File: src/rtl/dataram_arbiter.sv
// Two-requester arbiter in front of a single-port data RAM (CPU port m0, DMA/debug port m1).
// Grants are combinational; read data returns one cycle later, steered by a registered owner tag.
module dataram_arbiter #(
    parameter int FAIR      = 1,
    parameter int BURST_MAX = 4
) (
    input  logic        clk,
    input  logic        resetn,

    input  logic        m0_req,
    input  logic [13:0] m0_addr,
    input  logic [3:0]  m0_wmask,
    input  logic [31:0] m0_wdata,
    output logic        m0_gnt,
    output logic        m0_rvalid,
    output logic [31:0] m0_rdata,

    input  logic        m1_req,
    input  logic [13:0] m1_addr,
    input  logic [3:0]  m1_wmask,
    input  logic [31:0] m1_wdata,
    input  logic        m1_lock,
    output logic        m1_gnt,
    output logic        m1_rvalid,
    output logic [31:0] m1_rdata,

    output logic        ram_en,
    output logic [13:0] ram_addr,
    output logic [3:0]  ram_wmask,
    output logic [31:0] ram_wdata,
    input  logic [31:0] ram_rdata
);

    localparam int               CNT_W   = (BURST_MAX > 0) ? $clog2(BURST_MAX + 1) : 1;
    localparam logic [CNT_W-1:0] CNT_MAX = CNT_W'(BURST_MAX);
    localparam logic [CNT_W-1:0] CNT_ONE = CNT_W'(1);

    logic             r_last_m1;
    logic             r_lock_act;
    logic [CNT_W-1:0] r_lock_cnt;
    logic             r_rvalid_m0;
    logic             r_rvalid_m1;

    logic             w_m0_gnt;
    logic             w_m1_gnt;
    logic             w_lock_win;
    logic             w_cnt_full;
    logic             w_contend;

    assign w_contend  = m0_req && m1_req;
    assign w_lock_win = r_lock_act && (r_lock_cnt < CNT_MAX);
    assign w_cnt_full = (r_lock_cnt == CNT_MAX);

    // Grant selection: lock first, then the starvation guard, then fairness or fixed priority.
    always_comb begin
        w_m0_gnt = 1'b0;
        w_m1_gnt = 1'b0;
        if (!resetn) begin
            w_m0_gnt = 1'b0;
            w_m1_gnt = 1'b0;
        end else if (w_contend) begin
            if (w_lock_win) begin
                w_m1_gnt = 1'b1;
            end else if (w_cnt_full) begin
                w_m0_gnt = 1'b1;
            end else if (FAIR != 0) begin
                if (r_last_m1) begin
                    w_m0_gnt = 1'b1;
                end else begin
                    w_m1_gnt = 1'b1;
                end
            end else begin
                w_m0_gnt = 1'b1;
            end
        end else begin
            w_m0_gnt = m0_req;
            w_m1_gnt = m1_req;
        end
    end

    // RAM port mux; the byte mask is forced to zero when nobody holds the port.
    always_comb begin
        if (w_m1_gnt) begin
            ram_addr  = m1_addr;
            ram_wmask = m1_wmask;
            ram_wdata = m1_wdata;
        end else if (w_m0_gnt) begin
            ram_addr  = m0_addr;
            ram_wmask = m0_wmask;
            ram_wdata = m0_wdata;
        end else begin
            ram_addr  = m0_addr;
            ram_wmask = 4'b0000;
            ram_wdata = m0_wdata;
        end
    end

    // Arbitration history, lock burst counter and read-owner pipeline.
    always_ff @(posedge clk) begin
        if (!resetn) begin
            r_last_m1   <= 1'b1;
            r_lock_act  <= 1'b0;
            r_lock_cnt  <= {CNT_W{1'b0}};
            r_rvalid_m0 <= 1'b0;
            r_rvalid_m1 <= 1'b0;
        end else begin
            if (w_m0_gnt || w_m1_gnt) begin
                r_last_m1 <= w_m1_gnt;
            end
            r_lock_act <= w_m1_gnt && m1_lock;
            // Only a locked m1 grant that overrode a waiting m0 consumes burst budget.
            if (w_m0_gnt || (w_m1_gnt && !m1_lock)) begin
                r_lock_cnt <= {CNT_W{1'b0}};
            end else if (w_m1_gnt && m0_req && r_lock_act && !w_cnt_full) begin
                r_lock_cnt <= r_lock_cnt + CNT_ONE;
            end
            r_rvalid_m0 <= w_m0_gnt && (m0_wmask == 4'b0000);
            r_rvalid_m1 <= w_m1_gnt && (m1_wmask == 4'b0000);
        end
    end

    assign m0_gnt    = w_m0_gnt;
    assign m1_gnt    = w_m1_gnt;
    assign ram_en    = w_m0_gnt || w_m1_gnt;
    // Gating with resetn drops a response whose reset arrives in the return cycle.
    assign m0_rvalid = r_rvalid_m0 && resetn;
    assign m1_rvalid = r_rvalid_m1 && resetn;
    assign m0_rdata  = ram_rdata;
    assign m1_rdata  = ram_rdata;

endmodule

File: config.mk
export PLATFORM = ihp-sg13g2
export DESIGN_NAME = dataram_arbiter
export DESIGN_NICKNAME = d
export VERILOG_FILES = /design/src/rtl/dataram_arbiter.sv
export SDC_FILE = /design/constraint.sdc
export NUM_CORES = 1
export LEC_CHECK = 0
export BUFFER_PORTS_ARGS = -buffer_cell sg13g2_buf_1
export CAP_MARGIN = 5
export CORE_MARGIN = 20
export CORE_UTILIZATION = 28
export CTS_CLUSTER_DIAMETER = 40
export DETAILED_ROUTE_END_ITERATION = 6
export PLACE_DENSITY = 0.78
export SYNTH_ARGS = -nofsm -noshare
export SYNTH_HDL_FRONTEND = slang
export SYNTH_SLANG_ARGS = --single-unit
File: constraint.sdc
create_clock -name clk -period 3.7 [get_ports clk]
set_input_delay 0.555 -clock clk [delete_from_list [all_inputs] [get_ports clk]]
set_output_delay 0.555 -clock clk [all_outputs]
set_load 0.01 [all_outputs]
File: ihp-sg13g2_excerpts/config.mk
# From ihp-sg13g2/config.mk (excerpt)
# A value set with ?= is a default, which the design's own settings replace.
export DONT_USE_CELLS += \
sg13g2_lgcp_1 \
sg13g2_sighold \
sg13g2_slgcp_1 \
sg13g2_dfrbp_2
export IO_PLACER_V ?= Metal2
export IO_PLACER_H ?= Metal3
export CORE_MARGIN ?= 17.5
export PLACE_DENSITY ?= 0.65
export MIN_ROUTING_LAYER    ?= Metal2
export MAX_ROUTING_LAYER    ?= Metal5
File: ihp-sg13g2_excerpts/tech.lef
# From ihp-sg13g2/lef/sg13g2_tech.lef (excerpt)
LAYER Metal1
  TYPE ROUTING ;
  DIRECTION HORIZONTAL ;
  PITCH 0.42 ;
  WIDTH 0.16 ;
END Metal1
LAYER Metal2
  TYPE ROUTING ;
  DIRECTION VERTICAL ;
  PITCH 0.48 ;
  WIDTH 0.20 ;
END Metal2
LAYER Metal3
  TYPE ROUTING ;
  DIRECTION HORIZONTAL ;
  PITCH 0.42 ;
  WIDTH 0.20 ;
END Metal3
LAYER Metal4
  TYPE ROUTING ;
  DIRECTION VERTICAL ;
  PITCH 0.48 ;
  WIDTH 0.20 ;
END Metal4
LAYER Metal5
  TYPE ROUTING ;
  DIRECTION HORIZONTAL ;
  PITCH 0.42 ;
  WIDTH 0.20 ;
END Metal5
# From ihp-sg13g2/lef/sg13g2_stdcell.lef (excerpt)
SITE CoreSite
  CLASS CORE ;
  SIZE 0.48 BY 3.78 ;
END CoreSite
File: ihp-sg13g2_excerpts/setRC.tcl
# From ihp-sg13g2/setRC.tcl (excerpt)
# kohm/um and pF/um, for estimates until the routed wires are extracted.
set_layer_rc -layer Metal2 -resistance 2.53519E-03 -capacitance 1.69121E-04
set_layer_rc -layer Metal3 -resistance 1.54329E-03 -capacitance 1.82832E-04
set_layer_rc -layer Metal4 -resistance 6.31424E-04 -capacitance 1.66454E-04
set_layer_rc -layer Metal5 -resistance 6.84051E-04 -capacitance 8.57431E-05
set_wire_rc -signal -resistance 2.07259E-03 -capacitance 1.73072E-04
set_wire_rc -clock -resistance 2.48603E-03 -capacitance 1.44812E-04
File: ihp-sg13g2_excerpts/cells.lib
/* Excerpt of the cell library that the flow read, with its values unchanged. It holds, for a
   selection of cell families, the type with the most total area after synthesis (run 1). Some cells
   of the worst setup path after layout (run 1) are included. Delay tables are given for some arcs
   of that path, cut to the rows and columns near its slews and loads. Where several tables fit an
   arc's edges, the slowest sets its delay; tables that set no delay on this path are left out.
   Everything else is left out. */
/* ihp-sg13g2/lib/sg13g2_stdcell_typ_1p20V_25C.lib */
library (sg13g2_stdcell_typ_1p20V_25C) {
  delay_model : table_lookup;
  capacitive_load_unit (1,pf);
  leakage_power_unit : "1pW";
  time_unit : "1ns";
  voltage_unit : "1V";
  nom_temperature : 25;
  nom_voltage : 1.2;
  operating_conditions (sg13g2_stdcell_typ_1p20V_25C) {
    process : 1;
    temperature : 25;
    voltage : 1.2;
  }
  lu_table_template (TIMING_DELAY_7x7ds1) {
    variable_1 : input_net_transition;
    variable_2 : total_output_net_capacitance;
  }
  cell (sg13g2_a21oi_1) {
    area : 9.072;
    cell_leakage_power : 114.477;
    pin (Y) {
      direction : "output";
      function : "!((A1*A2)+B1)";
      max_capacitance : 0.3;
    }
    pin (A1) {
      direction : "input";
      capacitance : 0.00301392;
    }
    pin (A2) {
      direction : "input";
      capacitance : 0.00304949;
    }
    pin (B1) {
      direction : "input";
      capacitance : 0.00287829;
    }
  }
  cell (sg13g2_a221oi_1) {
    area : 14.5152;
    pin (Y) {
      direction : "output";
      function : "!((A1*A2)+(B1*B2)+C1)";
      max_capacitance : 0.3;
      timing () {
        related_pin : "A2";
        timing_sense : negative_unate;
        timing_type : combinational;
        when : "(A1 * !B1 * !B2 * !C1)";
        cell_fall (TIMING_DELAY_7x7ds1) {
          index_1 ("0.0186, 0.0966");
          index_2 ("0.001, 0.0234");
          values ( \
            "0.0552026, 0.155315", \
            "0.0883934, 0.192661" \
          );
        }
      }
    }
    pin (A1) {
      direction : "input";
      capacitance : 0.00296655;
    }
    pin (A2) {
      direction : "input";
      capacitance : 0.00300247;
    }
    pin (B1) {
      direction : "input";
      capacitance : 0.00292453;
    }
    pin (B2) {
      direction : "input";
      capacitance : 0.00302059;
    }
    pin (C1) {
      direction : "input";
      capacitance : 0.0028559;
    }
  }
  cell (sg13g2_buf_1) {
    area : 7.2576;
    cell_leakage_power : 110.317;
    pin (X) {
      direction : "output";
      function : "A";
      max_capacitance : 0.3;
      timing () {
        related_pin : "A";
        timing_sense : positive_unate;
        timing_type : combinational;
        cell_rise (TIMING_DELAY_7x7ds1) {
          index_1 ("0.0186, 0.0966, 0.174, 0.3294");
          index_2 ("0.0234, 0.039, 0.0648");
          values ( \
            "0.115315, 0.158891, 0.230819", \
            "0.149228, 0.192875, 0.26469", \
            "0.170779, 0.214343, 0.286279", \
            "0.202704, 0.246186, 0.317797" \
          );
        }
        cell_fall (TIMING_DELAY_7x7ds1) {
          index_1 ("0.0186, 0.0966, 0.174");
          index_2 ("0.001, 0.0234");
          values ( \
            "0.0526983, 0.107891", \
            "0.0854813, 0.142136", \
            "0.105421, 0.163464" \
          );
        }
      }
    }
    pin (A) {
      direction : "input";
      capacitance : 0.00226339;
    }
  }
  cell (sg13g2_dfrbpq_1) {
    area : 48.9888;
    cell_leakage_power : 510.516;
    pin (Q) {
      direction : "output";
      function : "IQ";
      max_capacitance : 0.3;
    }
    pin (CLK) {
      direction : "input";
      capacitance : 0.00276968;
    }
    pin (D) {
      direction : "input";
      capacitance : 0.00141962;
    }
    pin (RESET_B) {
      direction : "input";
      capacitance : 0.00508666;
    }
    ff (IQ,IQN) {
      clear : "RESET_B'";
      clocked_on : "CLK";
      next_state : "D";
    }
  }
  cell (sg13g2_mux2_1) {
    area : 18.144;
    cell_leakage_power : 246.339;
    pin (X) {
      direction : "output";
      function : "(!S*A0)+(S*A1)";
      max_capacitance : 0.3;
      timing () {
        related_pin : "S";
        timing_sense : negative_unate;
        timing_type : combinational;
        when : "(A0 * !A1)";
        cell_fall (TIMING_DELAY_7x7ds1) {
          index_1 ("0.174, 0.3294");
          index_2 ("0.001, 0.0234");
          values ( \
            "0.193266, 0.259153", \
            "0.223782, 0.289763" \
          );
        }
      }
    }
    pin (A0) {
      direction : "input";
      capacitance : 0.00278055;
    }
    pin (A1) {
      direction : "input";
      capacitance : 0.00288461;
    }
    pin (S) {
      direction : "input";
      capacitance : 0.00505031;
    }
  }
  cell (sg13g2_nor2b_1) {
    area : 9.072;
    pin (Y) {
      direction : "output";
      function : "!(A+!B_N)";
      max_capacitance : 0.3;
      timing () {
        related_pin : "B_N";
        timing_sense : positive_unate;
        timing_type : combinational;
        cell_rise (TIMING_DELAY_7x7ds1) {
          index_1 ("0.0966, 0.174");
          index_2 ("0.001, 0.0234");
          values ( \
            "0.105429, 0.236985", \
            "0.126989, 0.258726" \
          );
        }
      }
    }
    pin (A) {
      direction : "input";
      capacitance : 0.00292348;
    }
    pin (B_N) {
      direction : "input";
      capacitance : 0.00226593;
    }
  }
}
[Cells and area after synthesis (run 1), for the excerpt's cell types]
Instances and area
  mux2_1: count 46, area 834.6 um^2
  buf_1: count 65, area 471.7 um^2
  dfrbpq_1: count 7, area 342.9 um^2
  a21oi_1: count 7, area 63.5 um^2
  nor2b_1: count 3, area 27.2 um^2
  a221oi_1: count 1, area 14.5 um^2
  types not in the excerpt (20): count 50, area 498.9 um^2
  all cells: count 179, area 2253.4 um^2

[Cell delays on the worst setup path of the routed design (run 1)]
Extracted parasitics: loads include the wires, and delays are computed at the effective capacitance, not at the whole load.
Start of the path
  path type: input to output
  arrival at the input port: 0.5550 ns
Arc by arc
  buf_1: arc A -> X, transitions rise -> rise, input wire delay 0.0000 ns, input transition 0.0001 ns, load 0.0239 pF, arc delay 0.1085 ns, output arrival 0.6635 ns
  nor2b_1: arc B_N -> Y, transitions rise -> rise, input wire delay 0.0003 ns, input transition 0.1033 ns, load 0.0078 pF, arc delay 0.1474 ns, output arrival 0.8112 ns
  a221oi_1: arc A2 -> Y, transitions rise -> fall, input wire delay 0.0001 ns, input transition 0.0834 ns, load 0.0218 pF, arc delay 0.1788 ns, output arrival 0.9901 ns
  nor2_1: arc B -> Y, transitions fall -> rise, input wire delay 0.0002 ns, input transition 0.1650 ns, load 0.0322 pF, arc delay 0.2836 ns, output arrival 1.2739 ns
  buf_1: arc A -> X, transitions rise -> rise, input wire delay 0.0002 ns, input transition 0.2818 ns, load 0.0396 pF, arc delay 0.2379 ns, output arrival 1.5120 ns
  buf_1: arc A -> X, transitions rise -> rise, input wire delay 0.0004 ns, input transition 0.1673 ns, load 0.0534 pF, arc delay 0.2521 ns, output arrival 1.7646 ns
  mux2_1: arc S -> X, transitions rise -> fall, input wire delay 0.0008 ns, input transition 0.2220 ns, load 0.0075 pF, arc delay 0.2219 ns, output arrival 1.9872 ns
  buf_1: arc A -> X, transitions fall -> fall, input wire delay 0.0001 ns, input transition 0.0463 ns, load 0.0153 pF, arc delay 0.0997 ns, output arrival 2.0870 ns
End of the path
  data arrival time: 2.0872 ns
  data required time: 3.1450 ns
  path slack: 1.0578 ns

==> run summary, run 1 <==
Layout Nets: 425
die area: 0.0168 sq mm
placed cell count: 283
Die H: 130 um
fin crit share: 0.714
crit-path cells: buf_1 > nor2b_1 > a221oi_1 > nor2_1 > buf_1 > buf_1 > mux2_1 > buf_1
H-tree Lvls: 1
number of max-cap violations: 0
CTS tree: done
worst hold slack: 325 ps
kind of critical path: primary input to output port
CP Launch Type: primary input
DR pass1 iterations: 4
input/output buffers: 159
core area: 0.00776 sq mm
WL/cell: 30.0 um
Synth top area share: 0.370
Metal3 WL: 3.92 mm
Starting Density: 0.290
Die Wd: 130 um
Tap Count: 0
Area Growth Syn to Fin: 33.7%
most used cell, CP: buf_1
Synth Warn #: 1
mean post-synth cell area: 12.6 sq um
Yosys reg bits: 7
Post-DP Area: 0.00296 sq mm
initial antenna violation count: 0
peak supply drop: 0.000548 V
main flop type after synthesis: dfrbpq_1
antenna diode count: 0
final WL: 8.61 mm
fin crit period: 2640 ps
sum of buffers and inverters on the critical path: 4
Layout Cells excl Fill: 287
Post-Syn Area: 0.00225 sq mm
dpl ws: 1040 ps
register area share after synthesis: 0.152
Core Util, Final: 0.388
Setup Skew: 3.07 ps
Top delay family on crit path: buffers and inverters
Area contributors post-synth: mux2_1 (37%), buf_1 (21%), dfrbpq_1 (15%)
Metal2 Routed Length: 4.65 mm
top achievable clock speed: 378 MHz
first-pass GRT wire length: 12.1 mm
CTS Buffer Depth: 2
pin count of the biggest net entering global routing: 9
Metal4 wire len: 47 um
vias in the first global route: 1,576
GRT Resource Usage Total: 0.0661
# clock sinks: 7
total gr overflow: 0
RD Place Congestion: 0.638
most frequent cell after synthesis: buf_1
min setup slack post-route: 1060 ps
Detail Route Antenna Nets: 0
CTS buffer count: 3
crit-path max FO: 8
pins over their fanout limit: 0
via count: 1,447
Worst setup EP type: output port
fin area: 0.00301 sq mm
static leakage: 305 nW
outcome: finished, final reports clean
pwr dens: 90.9 mW/mm^2
drt initial violations: 67
Max stage delay cell, worst path: nor2_1
post-CTS setup buffer count: 0
detailed placement HPWL: 7.95 mm
Hold Buf Count CTS: 0
RSZ-0062 raised after global routing: no
Finish-stage setup viols: 0
post-CTS resize count: 0
share of cells above drive strength 1: 0.0105
Hold Path Class: flop to flop
Total Power: 0.274 mW
final setup TNS: 0 ps
Clock transition at path regs: 40 ps
row cnt: 23
Clock Latency Late Sink: 160 ps
post-route DRC violation count: 0
leading area contributor after synthesis: mux2_1
Max Slew Vio Count: 0
Netlist cell types: 26
Crit path largest cell delay: 280 ps
Worst Tran Pin Value: 333 ps
Synth Instances: 179
CP required: 3140 ps
Worst Path Arrival: 2090 ps
Final Hold Fails: 0
CTS root buffer: buf_4
io pins: 256
Synth top cells by count: buf_1 (65), mux2_1 (46), a21oi_1 (7), dfrbpq_1 (7), nand2b_1 (7)
Slew headroom: 0.867
Via density: 5.04
kinds of logic (layout without fill, tap and decap cells):
logic type / count (synthesis) / count (layout) / share of synthesized area
AO/OA/AOI/OAI: 15 / 15 / 0.0700
buffers and inverters: 75 / 177 / 0.258
flip-flops: 7 / 7 / 0.152
multiplexers: 46 / 46 / 0.370
other: 1 / 7 / 0.00322
AND/OR/NAND/NOR: 35 / 35 / 0.146
area by class of cell:
class                   instances  area [sq um]
flip-flops and latches          7           343
clock inverters                 1          5.44
inverters                       4          21.8
tie cells                       7          50.8
fillers                       529          4750
clock buffers                   3          43.5
repair buffers                169          1230
multi-input cells              96          1320
report_power, final:
part           switching (mW)  total [mW]  internal (mW)
logic                  0.0563       0.120         0.0635
registers            0.000686       0.104          0.103
clock network          0.0194      0.0501         0.0304
total                  0.0765       0.274          0.197
tightest hold or removal path, stage by stage (launching register included):
cell and delay, ps:
dfrbpq_1 200, nand2_1 40, a21oi_1 50
worst paths after layout:
check / start / endpoint / slack, ps / cells after the start
setup / recovery: m1_req / ram_wdata[13] / 1060 / 8
hold / removal: r_lock_cnt[2]$_SDFFE_PP0P_ / r_lock_cnt[2]$_SDFFE_PP0P_ / 330 / 2
setup reg to reg: r_lock_cnt[1]$_SDFFE_PP0P_ / r_rvalid_m1$_SDFF_PN0_ / 2590 / 4
hold reg to reg: r_lock_cnt[2]$_SDFFE_PP0P_ / r_lock_cnt[2]$_SDFFE_PP0P_ / 330 / 2
layer usage:
metal,vias up,global-route usage,part of all wire
Metal5,-,0,0
Metal4,0,0.000554,0.0055
Metal3,18,0.110,0.45
Metal2,671,0.161,0.54
Metal1,758,-,-
cell usage in the layout, fill, tap and decap left out, drive strengths merged, types with 2 or more instances in the layout:
cell,n
a21o,4
a21oi,7
and2,3
buf,172
dfrbpq,7
inv,5
mux2,46
nand2,5
nand2b,7
nand3,6
nand3b,2
nor2,2
nor2b,3
nor3,2
o21ai,2
tiehi,7
flip-flops by register name, summed over array words and instances, names as in the netlist:
name,flops
r_last_m1,1
r_rvalid_m0,1
r_lock_act,1
r_lock_cnt,3
r_rvalid_m1,1
Note: power is estimated with default switching activity, not from simulation.
==> run 2, diff against run 1 <==
Clock period 3.7 ns to 2.5 ns, I/O delays scaled along.
==> run 2 against run 1 <==
Net effect: global-route usage is 0.21 points higher; critical path depth unchanged; clock power up 44%; final cell count up 1.0%; power up 48%; combinational power grew 50%; register-to-register slack worse by 1200 ps; die area unchanged; core utilization is 0.30 points higher; largest power group unchanged; sequential share of layout area is 0.088 points lower; sequential power grew 48%.
==> run summary, run 2 (synthesis gave the netlist of run 1 again) <==
RD Place Congestion: 0.643 (+0.80%)
CP Launch Type: primary input
sw frac: 0.278 (-0.000862)
placed cell count: 286 (+1.1%)
CP required: 2120 ps (-1020 ps)
first-pass GRT wire length: 12.5 mm (+3.7%)
initial antenna violation count: 0 (unchanged)
worst hold path cell count: 2 (unchanged)
Critical R2R Capture: r_rvalid_m1$_SDFF_PN0_
io pins: 256 (unchanged)
post-CTS setup buffer count: 0 (unchanged)
Fillers: 541 (+2.3%)
via count: 1,472 (+1.7%)
WL/cell: 30.2 um (+0.54%)
Int Pwr: 0.293 mW (+49%)
Layout Nets: 428 (+0.71%)
Metal2 Routed Length: 4.76 mm (+2.4%)
Worst setup EP type: output port
Max Slew Vio Count: 0 (unchanged)
Worst Path Arrival: 1680 ps (-410 ps)
Detail Route Antenna Nets: 0 (unchanged)
Post-DP Area: 0.00299 sq mm (+0.80%)
Slew headroom: 0.875 (+0.00811)
CTS tree: done
pwr dens: 134 mW/mm^2 (+47%)
fin area: 0.00304 sq mm (+0.78%)
Layout Cells excl Fill: 290 (+1.0%)
sink of the worst hold path: r_lock_cnt[2]$_SDFFE_PP0P_
Worst R2R Start: r_lock_cnt[0]$_SDFFE_PP0P_
dpl ws: 439 ps (-601 ps)
number of max-cap violations: 0 (unchanged)
GRT Resource Usage Total: 0.0682 (+0.00213)
final WL: 8.75 mm (+1.6%)
Largest Register: r_lock_cnt
worst hold start: r_lock_cnt[2]$_SDFFE_PP0P_
Hold Buf Count CTS: 0 (unchanged)
worst hold slack: 323 ps (-2.70 ps)
Die Wd: 130 um (unchanged)
CTS root buffer: buf_4
Total Power: 0.406 mW (+48%)
max reg flops: 3 (unchanged)
H-tree Lvls: 1 (unchanged)
most frequent cells in the layout: buf_1 (171), mux2_1 (46)
core area: 0.00776 sq mm (unchanged)
final setup TNS: 0 ps (unchanged)
kind of critical path: primary input to output port
Final Hold Fails: 0 (unchanged)
Via density: 5.08 (+0.68%)
Core Util, Final: 0.391 (+0.00304)
NetSw: 0.113 mW (+48%)
Metal4 wire len: 84 um (+79%)
Starting Density: 0.290 (unchanged)
# clock sinks: 7 (unchanged)
min setup slack post-route: 442 ps (-615 ps)
row cnt: 23 (unchanged)
pins over their fanout limit: 0 (unchanged)
Clock transition at path regs: 40 ps (about the same)
RSZ-0062 raised after global routing: no
top achievable clock speed: 486 MHz
drt initial violations: 55 (-18%)
fin crit period: 2060 ps
fin crit share: 0.823
outcome: finished, final reports clean
crit-path max FO: 8 (unchanged)
input/output buffers: 159 (unchanged)
post-route DRC violation count: 0 (unchanged)
Hold Path Class: flop to flop
pin count of the biggest net entering global routing: 9 (unchanged)
Area Growth Syn to Fin: 34.7%
peak supply drop: 0.000909 V (+66%)
Sequential Power Share: 0.379 (about the same)
static leakage: 301 nW (-1.3%)
antenna diode count: 0 (unchanged)
CTS Buffer Depth: 2 (unchanged)
share of cells above drive strength 1: 0.0138 (+0.00334)
Setup Skew: 3.94 ps (+0.868 ps)
reg2reg setup slack: 1400 ps (-1190 ps)
clock network power share: 0.178 (-0.005)
Die H: 130 um (unchanged)
vias in the first global route: 1,635 (+3.7%)
R2R depth: 5 (+1)
Clock Latency Late Sink: 160 ps (about the same)
total gr overflow: 0 (unchanged)
commonest non-fill, non-tap cell in the layout: buf_1
detailed placement HPWL: 8.13 mm (+2.3%)
Tap Count: 0 (unchanged)
Worst Tran Pin Value: 313 ps (-20.3 ps)
CTS buffer count: 3 (unchanged)
die area: 0.0168 sq mm (unchanged)
DR pass1 iterations: 4 (unchanged)
post-CTS resize count: 0 (unchanged)
Metal3 WL: 3.91 mm (-0.26%)
Finish-stage setup viols: 0 (unchanged)
combinational power share: 0.443 (+0.005)
[run 2: worst max-delay path by stage]
stage	from	to	slack, ps
final	m1_req	ram_addr[5]	440
after global routing	m1_req	ram_addr[5]	300
after CTS	m1_req	ram_wdata[14]	440
after detailed placement	m1_req	ram_wdata[14]	440
after global placement	m1_req	ram_wdata[12]	520
after floorplan	m1_req	ram_addr[0]	950
[run 2: worst max-delay path: stages]
cell	delay, ps
buf_1	110
nor2b_1	150
a221oi_1	170
nor2_1	160
buf_2	170
buf_1	230
mux2_1	220
buf_1	100
[run 2: per-layer routing]
metal / GRT usage / up-vias / share of wire
Metal2: 0.171 / 681 / 0.54
Metal5: 0 / - / 0
Metal4: 0.000554 / 0 / 0.0096
Metal1: - / 766 / -
Metal3: 0.109 / 25 / 0.45
[run 2: cell type report]
| cell class | instances | area (sq um) | area share |
|---|---|---|---|
| Clock buffer | 3 | 43.5 | 0.0143 |
| Clock inverter | 1 | 5.44 | 0.00179 |
| Inverter | 4 | 21.8 | 0.00717 |
| Multi-Input combinational cell | 96 | 1320 | 0.435 |
| Sequential cell | 7 | 343 | 0.113 |
| Tie cell | 7 | 50.8 | 0.0167 |
| Timing Repair Buffer | 172 | 1250 | 0.412 |
[run 2: power by group through the flow]
stage | Combinational [mW] | Sequential (mW) | Clock, mW
final | 0.180 | 0.154 | 0.0723
after global routing | 0.197 | 0.154 | 0.0793
after CTS | 0.182 | 0.154 | 0.0742
after detailed placement | 0.181 | 0.155 | 0
after global placement | 0.177 | 0.155 | 0
after floorplan | 0.130 | 0.155 | 0
==> run 3, diff against run 2 <==
Settings changed: CORE_UTILIZATION 28 to 27, PLACE_DENSITY 0.78 to 0.79.
Clock period 2.5 ns to 1.8 ns, I/O delays scaled along.
==> run 3 against run 2 <==
Net effect: via count is 0.48% lower; routed wire length shrank 0.18%; final cell count did not move; sequential cell count is the same; highest routed layer unchanged.
==> run summary, run 3 (synthesis gave the netlist of run 1 again) <==
Finish-stage setup viols: 0 (unchanged)
dpl ws: 146 ps (-293 ps)
crit-path max FO: 8 (unchanged)
R2R depth: 5 (unchanged)
total gr overflow: 0 (unchanged)
via count: 1,465 (-0.48%)
row cnt: 23 (unchanged)
CP Launch Point: m1_req
number of max-cap violations: 0 (unchanged)
most used cell, CP: buf_1
Fillers: 539 (-0.37%)
Area Growth Syn to Fin: 36.2%
outcome: finished, final reports clean
drt initial violations: 41 (-25%)
H-tree Lvls: 1 (unchanged)
Critical R2R Capture: r_rvalid_m0$_SDFF_PN0_
Layout Nets: 428 (unchanged)
Largest Register: r_lock_cnt
RD Place Congestion: 0.630 (-2.0%)
Final Hold Fails: 0 (unchanged)
post-CTS setup buffer count: 0 (unchanged)
Worst R2R Start: r_lock_cnt[0]$_SDFFE_PP0P_
Hold Buf Count CTS: 0 (unchanged)
share of cells above drive strength 1: 0.0241 (+0.0103)
CP Launch Type: primary input
DR pass1 iterations: 4 (unchanged)
antenna diode count: 0 (unchanged)
Critical Path Stages: 8 (unchanged)
Worst Tran Pin Value: 217 ps (-95.6 ps)
most frequent cells in the layout: buf_1 (168), mux2_1 (46)
Die H: 131 um (+1.3%)
input/output buffers: 159 (unchanged)
Crit path largest cell delay: 210 ps (-20 ps)
fin crit share: 0.921
initial antenna violation count: 0 (unchanged)
CTS buffer count: 3 (unchanged)
max reg flops: 3 (unchanged)
commonest non-fill, non-tap cell in the layout: buf_1
Layout Cells excl Fill: 290 (unchanged)
Slew headroom: 0.913 (+0.0381)
GRT Resource Usage Total: 0.0654 (-0.00282)
final setup TNS: 0 ps (unchanged)
min setup slack post-route: 143 ps (-300 ps)
pin count of the biggest net entering global routing: 9 (unchanged)
vias in the first global route: 1,577 (-3.5%)
Starting Density: 0.286 (-0.00461)
Critical Path Sink: ram_addr[1]
CTS root buffer: buf_4
Clock Latency Late Sink: 160 ps (about the same)
Detail Route Antenna Nets: 0 (unchanged)
crit-path cells: buf_1 > nor2b_1 > a221oi_1 > nor2_1 > buf_8 > buf_1 > mux2_1 > buf_1
Via density: 5.05 (-0.48%)
Die Wd: 131 um (+1.3%)
Max Slew Vio Count: 0 (unchanged)
Tap Count: 0 (unchanged)
io pins: 256 (unchanged)
die area: 0.0173 sq mm (+2.6%)
fin crit period: 1660 ps
peak supply drop: 0.00133 V (+47%)
CTS Buffer Depth: 2 (unchanged)
first-pass GRT wire length: 12.3 mm (-1.3%)
RSZ-0062 raised after global routing: no
CP required: 1530 ps (-590 ps)
post-CTS resize count: 0 (unchanged)
final WL: 8.74 mm (-0.18%)
pins over their fanout limit: 0 (unchanged)
Setup Skew: 1.71 ps (-2.23 ps)
Max stage delay cell, worst path: mux2_1
worst hold start: m1_lock
pwr dens: 186 mW/mm^2 (+39%)
Clock transition at path regs: 30 ps (about the same)
placed cell count: 286 (unchanged)
Core Util, Final: 0.389 (-0.00184)
sum of buffers and inverters on the critical path: 4 (unchanged)
core area: 0.00789 sq mm (+1.6%)
reg2reg setup slack: 750 ps (-650 ps)
post-route DRC violation count: 0 (unchanged)
Hold Path Class: primary input to flop
Top delay family on crit path: buffers and inverters
top achievable clock speed: 603 MHz
Worst setup EP type: output port
static leakage: 312 nW (+3.6%)
detailed placement HPWL: 8.11 mm (-0.25%)
WL/cell: 30.1 um (-0.18%)
CTS tree: done
Worst Path Arrival: 1390 ps (-290 ps)
worst hold slack: 275 ps (-47.4 ps)
# clock sinks: 7 (unchanged)
kind of critical path: primary input to output port
## run 3: changes by cell type in the layout (fill, tap and decap cells not counted)
cell / before / now
buf_1: 171 / 168
buf_8: 0 / 2
buf_2: 1 / 2
## run 3: layer usage
layer	vias up	GRT usage	wire length [um]
Metal1	765	-	-
Metal2	675	0.161	4700
Metal3	25	0.107	3910
Metal4	0	0.000271	122
Metal5	-	0	0
## run 3: report_power, final
group / switching, mW / internal, mW
clock: 0.0416 / 0.0626
sequential: 0.00149 / 0.212
combinational: 0.115 / 0.137
total: 0.159 / 0.411
## run 3: area by class of cell
class / count / area (sq um) / share of cell area
clock buffer: 3 / 43.5 / 0.0142
clock inverter: 1 / 5.44 / 0.00177
inverter: 4 / 21.8 / 0.00709
multi-input combinational: 96 / 1320 / 0.430
sequential: 7 / 343 / 0.112
tie: 7 / 50.8 / 0.0165
timing repair buffer: 172 / 1280 / 0.418
## run 3: how the worst min path moves through the flow
stage                                      end  slack [ps]  cells after the start
global route             r_lock_act$_SDFF_PN0_         280                      3
CTS                      r_lock_act$_SDFF_PN0_         280                      3
floorplan           r_lock_cnt[2]$_SDFFE_PP0P_         290                      2
detailed placement  r_lock_cnt[2]$_SDFFE_PP0P_         320                      2
global placement    r_lock_cnt[2]$_SDFFE_PP0P_         310                      2
finish                   r_lock_act$_SDFF_PN0_         280                      3
## run 3: worst reg2reg max path, stage delays in order (launching register included)
cell and delay, ps:
dfrbpq_1 210, or2_1 140, a22oi_1 190, buf_1 170, nand2_1 90, nor3_1 110
## run 3: per-stage QoR
| step | cell area [sq um] | power (mW) |
|---|---|---|
| detailed placement | 3020 | 0.470 |
| finish | 3070 | 0.570 |
| CTS | 3070 | 0.578 |
| global route | 3070 | 0.605 |
| floorplan | 2300 | 0.395 |
| global placement | 3020 | 0.466 |
